**src/rtl/port_parse.sv**
```systemverilog
// port_parse: ingress header parser. Captures DA/SA from one port's byte stream and emits one
// {PORT_ID, SA, DA} word per packet. Optional macro PARSE_HOLD_EN: emit only on good EOP.
module port_parse #(
  parameter int PORT_ID = 0,
  parameter int PORT_W  = 2
) (
  input  logic                 clk,
  input  logic                 reset,
  input  logic                 rx_srdy,
  output logic                 rx_drdy,
  input  logic [1:0]           rx_code,
  input  logic [7:0]           rx_data,
  output logic                 ppi_srdy,
  input  logic                 ppi_drdy,
  output logic [96+PORT_W-1:0] ppi_data,
  output logic [7:0]           drop_cnt
);

  typedef enum logic [1:0] {IDLE, HDR, WAIT, BODY} state_t;

  state_t              state_reg, state_next;
  logic [3:0]          bc_reg, bc_next;
  logic [95:0]         hdr_reg, hdr_next;
  logic                done_reg, done_next;
  logic                rdy_en_reg;
  logic                srdy_reg, srdy_next;
  logic [96+PORT_W-1:0] data_reg, data_next;
  logic [7:0]          drop_reg, drop_next;

  logic        accept, is_sop, is_eop, out_free, load, drop_evt;
  logic [95:0] hdr_shift;

  assign rx_drdy   = rdy_en_reg && (state_reg != WAIT);
  assign accept    = rx_srdy && rx_drdy;
  assign is_sop    = (rx_code == 2'b01);
  assign is_eop    = rx_code[1];
  assign out_free  = !srdy_reg || ppi_drdy;
  assign hdr_shift = {hdr_reg[87:0], rx_data};

  assign ppi_srdy = srdy_reg;
  assign ppi_data = data_reg;
  assign drop_cnt = drop_reg;

  // done_reg remembers that the packet already ended, so WAIT returns to IDLE instead of BODY
  always_comb begin
    state_next = state_reg;
    bc_next    = bc_reg;
    hdr_next   = hdr_reg;
    done_next  = done_reg;
    load       = 1'b0;
    drop_evt   = 1'b0;
    case (state_reg)
      IDLE: begin
        if (accept && is_sop) begin
          hdr_next   = hdr_shift;
          bc_next    = 4'd1;
          state_next = HDR;
        end
      end
      HDR: begin
        if (accept) begin
          hdr_next = hdr_shift;
          if (is_sop) begin
            drop_evt = 1'b1;
            bc_next  = 4'd1;
          end else if (bc_reg == 4'd11) begin
`ifdef PARSE_HOLD_EN
            if (!is_eop) begin
              state_next = BODY;
            end else if (rx_code[0]) begin
              drop_evt   = 1'b1;
              state_next = IDLE;
            end else if (out_free) begin
              load       = 1'b1;
              state_next = IDLE;
            end else begin
              done_next  = 1'b1;
              state_next = WAIT;
            end
`else
            done_next = is_eop;
            if (out_free) begin
              load       = 1'b1;
              state_next = is_eop ? IDLE : BODY;
            end else begin
              state_next = WAIT;
            end
`endif
          end else if (is_eop) begin
            drop_evt   = 1'b1;
            state_next = IDLE;
          end else begin
            bc_next = bc_reg + 4'd1;
          end
        end
      end
      WAIT: begin
        if (out_free) begin
          load       = 1'b1;
          state_next = done_reg ? IDLE : BODY;
        end
      end
      BODY: begin
        if (accept) begin
          if (is_sop) begin
            hdr_next   = hdr_shift;
            bc_next    = 4'd1;
            state_next = HDR;
`ifdef PARSE_HOLD_EN
            drop_evt   = 1'b1;  // held header never reached a good EOP
`endif
          end else if (is_eop) begin
`ifdef PARSE_HOLD_EN
            if (rx_code[0]) begin
              drop_evt   = 1'b1;
              state_next = IDLE;
            end else if (out_free) begin
              load       = 1'b1;
              state_next = IDLE;
            end else begin
              done_next  = 1'b1;
              state_next = WAIT;
            end
`else
            state_next = IDLE;
`endif
          end
        end
      end
      default: state_next = IDLE;
    endcase

    // capture reg holds {DA, SA}; output word orders it as {PORT_ID, SA, DA}
    data_next = load ? {PORT_W'(PORT_ID), hdr_next[47:0], hdr_next[95:48]} : data_reg;
    srdy_next = load || (srdy_reg && !ppi_drdy);
    drop_next = (drop_evt && (drop_reg != 8'hFF)) ? drop_reg + 8'd1 : drop_reg;
  end

  always_ff @(posedge clk or negedge reset) begin
    if (!reset) begin
      state_reg  <= IDLE;
      bc_reg     <= 4'd0;
      hdr_reg    <= 96'd0;
      done_reg   <= 1'b0;
      rdy_en_reg <= 1'b0;
      srdy_reg   <= 1'b0;
      data_reg   <= '0;
      drop_reg   <= 8'd0;
    end else begin
      state_reg  <= state_next;
      bc_reg     <= bc_next;
      hdr_reg    <= hdr_next;
      done_reg   <= done_next;
      rdy_en_reg <= 1'b1;
      srdy_reg   <= srdy_next;
      data_reg   <= data_next;
      drop_reg   <= drop_next;
    end
  end

endmodule

```
**config.mk**
```make
export PLATFORM = asap7
export DESIGN_NAME = port_parse
export DESIGN_NICKNAME = d
export VERILOG_FILES = /design/src/rtl/port_parse.sv
export SDC_FILE = /design/constraint.sdc
export NUM_CORES = 1
export LEC_CHECK = 0
export ABC_AREA = 1
export BUFFER_PORTS_ARGS = -buffer_cell BUFx2_ASAP7_75t_R
export CORE_MARGIN = 1.5
export CORE_UTILIZATION = 65
export CORNER = BC
export DETAILED_ROUTE_END_ITERATION = 8
export PLACE_DENSITY = 0.88
export SLEW_MARGIN = 20
export SYNTH_ARGS = -nofsm -noshare
export SYNTH_HDL_FRONTEND = slang
export SYNTH_SLANG_ARGS = --single-unit
```
**constraint.sdc**
```tcl
# times in ps, capacitances in fF
create_clock -name clk -period 395 [get_ports clk]
set_input_delay 39.5 -clock clk [delete_from_list [all_inputs] [get_ports clk]]
set_output_delay 39.5 -clock clk [all_outputs]
set_load 3 [all_outputs]
```
==> results of run 1 <==
==> stage by stage <==
stage	total power, mW	area (um2)	util (%)	hold WS (ps)	setup slack (ps)
global route	4.23	194	75.4	0.277	89.0
finish	4.09	194	75.4	4.23	89.0
global placement	3.45	187	72.7	44.2	105
detailed placement	3.48	187	72.7	44.6	105
CTS	4.10	194	75.2	1.65	100
floorplan	3.09	180	-	22.6	181
==> layer usage <==
layer,global-route usage [%],share of wire [%]
M2,23.7,34
M3,22.1,53
M4,2.20,11
M5,1.56,2.3
M6,0,0
M7,0,0
==> what timing repair did <==
item,CTS,global route
endpoints found under the hold margin,53,6
resized for setup,0,0
hold buffers,13,2
==> layout make-up <==
cell class,instances,area (um2)
multi-input combinational,683,70.6
clock buffer,39,5.58
sequential,209,79.2
timing repair buffer,151,12.3
tap,118,3.44
inverter,307,13.6
tie,212,9.27
clock inverter,1,0.0729
fill,1271,63.2
==> cells in the mapped netlist <==
| cell | instances | area [um2] |
|---|---|---|
| NAND2x2 | 3 | 0.437 |
| OA21x2 | 2 | 0.204 |
| AND2x2 | 5 | 0.437 |
| BUFx3 | 10 | 0.875 |
| DFFASRHQNx1 | 209 | 79.2 |
| TIEHIx1 | 1 | 0.0437 |
| INVx4 | 1 | 0.0875 |
| BUFx6f | 4 | 0.583 |
| AND3x1 | 4 | 0.350 |
| INVx3 | 2 | 0.146 |
| NAND3x1 | 4 | 0.642 |
| TIELOx1 | 1 | 0.0437 |
| INVx1 | 302 | 13.2 |
| AO22x1 | 1 | 0.131 |
| AOI21x1 | 10 | 1.17 |
| XOR2x2 | 5 | 0.802 |
| BUFx4f | 9 | 1.05 |
| XNOR2x2 | 1 | 0.160 |
| NAND2x1 | 219 | 19.2 |
| AND4x1 | 1 | 0.102 |
| OAI22x1 | 1 | 0.146 |
| OR4x1 | 1 | 0.102 |
| AO21x1 | 5 | 0.437 |
| INVx2 | 2 | 0.117 |
| OAI21x1 | 311 | 36.3 |
| NOR2x1 | 105 | 9.19 |
| OR3x1 | 1 | 0.0875 |
| NOR2x2 | 4 | 0.583 |
| BUFx12f | 5 | 1.31 |
| BUFx2 | 47 | 3.43 |
| BUFx5 | 1 | 0.117 |
==> path summary, 6_finish.rpt <==
path / to / cells past startpoint
worst max-delay path: ppi_data[14] / 8
worst min-delay path: ppi_srdy / 4
worst max register to register: ppi_data[14] / 8
worst min register to register: ppi_data[49] / 3
max in group asynchronous: hdr_reg[14] / 4
min in group asynchronous: hdr_reg[91] / 4
==> tightest hold or removal path, delay by kind of cell <==
kind | cells | cell delay (ps)
AO/OA/AOI/OAI | 1 | 6
buffers and inverters | 3 | 41
==> power by group through the flow <==
stage,logic [mW],registers (mW),clock network (mW)
6_report,1.87,1.59,0.620
4_1_cts,1.88,1.60,0.623
3_5_place_dp,1.87,1.61,0
5_1_grt,1.97,1.61,0.649
3_3_place_gp,1.84,1.61,0
2_1_floorplan,1.51,1.59,0
==> kinds of logic (layout without fill, tap and decap cells) <==
| family | after synthesis | in the layout | synth area share [%] |
|---|---|---|---|
| other cells | 2 | 212 | 0.0513 |
| compound gates | 330 | 330 | 22.5 |
| buf+inv | 383 | 498 | 12.3 |
| flops | 209 | 209 | 46.4 |
| xor+xnor | 6 | 6 | 0.564 |
| simple gates | 347 | 347 | 18.2 |
==> qor.csv, run 1 <==
metric,value,unit
outcome,"complete, no violations",
dp_hpwl,2.09,mm
crit_start,state_reg[0],
rsz0062_at_grt,false,
min_period,306,ps
power_density,21100,nW/um2
grt_max_degree,97,
critPathArrivalTime,360,ps
coreArea,257,um2
io_pins,122,
min_from,ppi_drdy,
cts_tree,built,
swShare,41.3,%
wire_per_inst,1.79,um
crit_fanout,96,
max-cap-violations,0,
cp_common_cell,OAI21x1,
fin_tns_setup,0,ps
finalHoldViolations,0,
wl_m3,1.64,mm
rows,59,
die_w,19.2,um
tightest_slew,219,ps
endpoint_kind,register,
pwr-share-comb,45.8,%
p_leak,90.9,nW
drt-m2-wl,1.04,mm
layout_common_cells,"311 x OAI21x1, 302 x INVx1, 219 x NAND2x1",
ir_worst_vdd,10300,uV
clk-insertion-delay-late,71,ps
num_vias,11200,
layout-drive-gt1-share,13.7,%
antenna_cells,0,
synth_sequential_area_ratio,46.4,%
hp-class,input pin to register,
required,449,ps
clock_skew,5.29,ps
drt-initial-drc-count,265,
cp_slowest_cell,DFFASRHQNx1,
cts_setup_buffers,0,
seqPwrFrac,39.0,%
clock_path_buffers,3,
setup_viol,0,
ctsHtreeMaxLevel,1,
overflow,0,
start_util,66.3,%
cts.sinks,209,
fmax,3.27,GHz
drc,0,
ctsRootBufferMaster,BUFx4,
synth-seq-cells,209,
gp_congestion,0.562,
die_h,19.2,um
p_int,2.40,mW
grt_pass1_wl,5.10,mm
layout.cells.non_filler,1720,
post-route-period-util,77.5,%
ff2ff_setup_slack,89,ps
critPathTopFamily,simple AND/OR/NAND/NOR gates,
cp-start-kind,register,
cts.clk_slew.worst_paths,12,ps
drtAntennaViolNets,0,
crit_buf_inv,2,
syn_area_per_cell,0.134,um2
routed_via_density,6.49,
ys_warn_count,1,
path_class,register to register,
slew_violations,0,
layout_commonest_cell,OAI21x1,
m4_length,337,um
path_cells,INVx3 > OAI21x1 > NOR2x2 > OAI21x1 > BUFx6f > NAND2x1 > NAND2x1 > OAI21x1,
syn_inst,1277,
grt_usage,10.2,%
port_buffers,119,
synth_area,171,um2
slowest_delay,63,ps
wirelength,3.09,mm
nNetsFinal,1602,
cts_made_buffers,24,
placed_cells,1664,
first_pass_iters,4,
die-area,369,um2
area_delta_synth_final,13.7,%
synth_cell_types,31,
rr_startpoint,state_reg[0],
grt_pass1_vias,10400,
power_frac_clock,15.2,%
maxSlewHeadroom,31.5,%
power.net_switching,1.69,mW
(Power assumes the default switching activity.)
==> run 2: changes to the inputs <==
--- a/config.mk
+++ b/config.mk
@@ -5,13 +5,13 @@
 export SDC_FILE = /design/constraint.sdc
 export NUM_CORES = 1
 export LEC_CHECK = 0
-export ABC_AREA = 1
+export ABC_AREA = 0
 export BUFFER_PORTS_ARGS = -buffer_cell BUFx2_ASAP7_75t_R
 export CORE_MARGIN = 1.5
-export CORE_UTILIZATION = 65
+export CORE_UTILIZATION = 53
 export CORNER = BC
 export DETAILED_ROUTE_END_ITERATION = 8
-export PLACE_DENSITY = 0.88
+export PLACE_DENSITY = 0.78
 export SLEW_MARGIN = 20
 export SYNTH_ARGS = -nofsm -noshare
 export SYNTH_HDL_FRONTEND = slang
==> constraint.sdc (replaced) <==
# times in ps, capacitances in fF
create_clock -name clk -period 264 [get_ports clk]
set_input_delay 26.4 -clock clk [delete_from_list [all_inputs] [get_ports clk]]
set_output_delay 26.4 -clock clk [all_outputs]
set_load 3 [all_outputs]
==> run 2 against run 1 <==
Power rose by 40%; sequential cell count did not move; die area is 0.19% higher; sequential power is 53% higher; register-to-register slack got worse by 75 ps; cell count decreased by 22%; setup slack got worse by 75 ps; wire length decreased by 14%; sequential share of layout area up 6.2 points; hold slack improved by 0.60 ps; largest power group is now sequential cells.
==> qor.csv, run 2 <==
metric,value,unit,change
cts.sinks,209,,unchanged
fillCellCount,1373,,+8.0%
synth_sequential_area_ratio,56.8,%,+10 points
ys_top_cells_by_area,"DFFASRHQNx1 57%, OAI22x1 9.2%, OA21x2 7.5%, NAND2x1 6.4%, OR2x2 5.6%",,
grt_usage,8.62,%,-1.6 points
drtAntennaViolNets,0,,unchanged
synth_flop_cell,DFFASRHQNx1,,
layout.cells.non_filler,1350,,-22%
nNetsFinal,1229,,-23%
ctsRootBufferMaster,BUFx4,,
io_pins,122,,unchanged
die-area,369,um2,+0.19%
syn_area_per_cell,0.163,um2,+22%
hp-class,input pin to register,,
num_vias,9097,,-19%
path_cells,INVx1 > OR4x1 > OA33x2 > BUFx24 > NAND2x1 > OA21x2,,
grt_max_degree,72,,-26%
min_period,250,ps,-56.4 ps
cts_made_buffers,24,,unchanged
grt_pass1_wl,4.25,mm,-17%
synth_cell_types,33,,+6.5%
clk-insertion-delay-late,70,ps,about the same
p_total,5.70,mW,+40%
ys_async_sr_fraction,100,%,unchanged
cts_tree,built,,
finalHoldViolations,0,,unchanged
clock_skew,4.55,ps,-0.740 ps
first_pass_iters,3,,-1
layout_commonest_cell,TIEHIx1,,
start_util,54.0,%,-12 points
placed_cells,1273,,-23%
yosysMostFrequentCell,DFFASRHQNx1,,
gp_congestion,0.555,,-1.3%
ctsHtreeMaxLevel,1,,unchanged
area.sequential,79.2,um2,unchanged
fmax,4.01,GHz,+23%
max-cap-violations,0,,unchanged
layout_common_cells,"210 x TIEHIx1, 209 x DFFASRHQNx1, 158 x BUFx2",,
required,318,ps,-131 ps
die_w,19.2,um,about the same
overflow,0,,unchanged
ir_worst_vdd,13900,uV,+35%
clock_path_buffers,3,,unchanged
critPathTopFamily,compound AO/OA/AOI/OAI gates,,
slowest_delay,53,ps,-10 ps
drc,0,,unchanged
ys_top_cells_by_count,"209 x DFFASRHQNx1, 114 x INVx1, 102 x NAND2x1, 102 x OA21x2, 89 x OR2x2",,
coreArea,258,um2,+0.33%
crit_buf_inv,2,,unchanged
wire_per_inst,1.97,um,+9.7%
fin_ws,14.4,ps,-74.6 ps
path_class,register to register,,
ys_warn_count,1,,unchanged
drt-initial-drc-count,311,,+17%
port_buffers,119,,unchanged
dp_hpwl,1.84,mm,-12%
tightest_slew,147,ps,-72.0 ps
fin_tns_setup,0,ps,unchanged
cp-start-kind,register,,
endpoint_kind,register,,
reg2reg_depth,6,,-2
slew_violations,0,,unchanged
min_path_cells,4,,unchanged
routed_via_density,6.74,,+3.8%
multi_input_area,49.0,um2,-31%
pre_cts_slack,34.5,ps,-70.6 ps
rsz0062_at_grt,false,,
outcome,"complete, no violations",,
syn_inst,857,,-33%
setup_viol,0,,unchanged
synth_top_area_share,56.8,%,+10 points
grt_pass1_vias,8264,,-21%
yosysTopAreaCell,DFFASRHQNx1,,
wirelength,2.66,mm,-14%
path_depth,6,,-2
maxSlewHeadroom,54.0,%,+23 points
crit_fanout,71,,-26%
power_density,33800,nW/um2,+61%
layout-drive-gt1-share,35.7,%,+22 points
die_h,19.2,um,about the same
critPathArrivalTime,303,ps,-56 ps
utilization,65.3,%,-10 points
synth-seq-cells,209,,unchanged
antenna_cells,0,,unchanged
synth_area,139,um2,-18%
cts.clk_slew.worst_paths,12,ps,about the same
cts_setup_buffers,0,,unchanged
rows,59,,unchanged
p_leak,81.5,nW,-10%
cp_slowest_cell,DFFASRHQNx1,,
ff2ff_setup_slack,14,ps,-75 ps
post-route-period-util,94.5,%,+17 points
area_delta_synth_final,20.8,%,
==> run 2: cell count changes after synthesis, sizes merged, moves of 89 or more <==
| cell | change |
|---|---|
| OR2 | +89 |
| OAI21 | -303 |
| NOR2 | -94 |
| INV | -191 |
| OA21 | +100 |
| NAND2 | -120 |
==> run 2: timing repair <==
item | in CTS | in global routing
endpoints found under the hold margin | 80 | 12
resized for setup | 0 | 0
hold buffers | 33 | 1
==> run 2: per-stage QoR <==
step | hold WS [ps] | cell area (um2)
floorplan | 9.50 | 149
global route | 0.0422 | 168
CTS | 0.0720 | 168
detailed placement | 39.1 | 159
global placement | 39.3 | 159
finish | 4.83 | 168
==> run 2: layout make-up <==
| cell class | count | share of cell area, % |
|---|---|---|
| multi-input cells | 466 | 29.1 |
| tie cells | 212 | 5.51 |
| flip-flops and latches | 209 | 47.0 |
| inverters | 116 | 3.04 |
| well taps | 118 | 2.04 |
| clock buffers | 43 | 4.08 |
| repair buffers | 186 | 9.19 |
==> run 2: cell families (layout without fill, tap and decap cells) <==
group,Yosys count,after routing,share of synthesized area [%]
compound gates,220,220,19.3
other cells,2,212,0.0627
flops,209,209,56.8
simple gates,243,243,15.4
fa+ha+maj,1,1,0.0941
buf+inv,180,345,8.03
xor+xnor,2,2,0.230
==> run 2: per-layer routing <==
metal  GRT usage, %  wire, um  vias up
M1                -         -     3288
M2             21.0      1010     5129
M3             17.5      1320      578
M4             2.12       251      102
M5             1.75        80        0
M6                0         0        0
M7                0         0        -
==> run 2: worst min-delay path, cell delays in order <==
cell and delay, ps:
BUFx2 10, BUFx2 17, BUFx2 16, OA21x2 17
==> run 2: path summary, 6_finish.rpt <==
path | from | end
max | bc_reg[2] | ppi_data[20]
min | rx_code[1] | done_reg
max reg2reg | bc_reg[2] | ppi_data[20]
min reg2reg | hdr_reg[64] | hdr_reg[72]
max in group asynchronous | reset | hdr_reg[88]
min in group asynchronous | reset | ppi_data[78]
==> run 2: power breakdown <==
part           switching (mW)  internal [mW]  leakage [nW]
Combinational            1.04           1.14          51.3
Sequential              0.470           1.97          24.3
Clock                   0.416          0.659          5.89
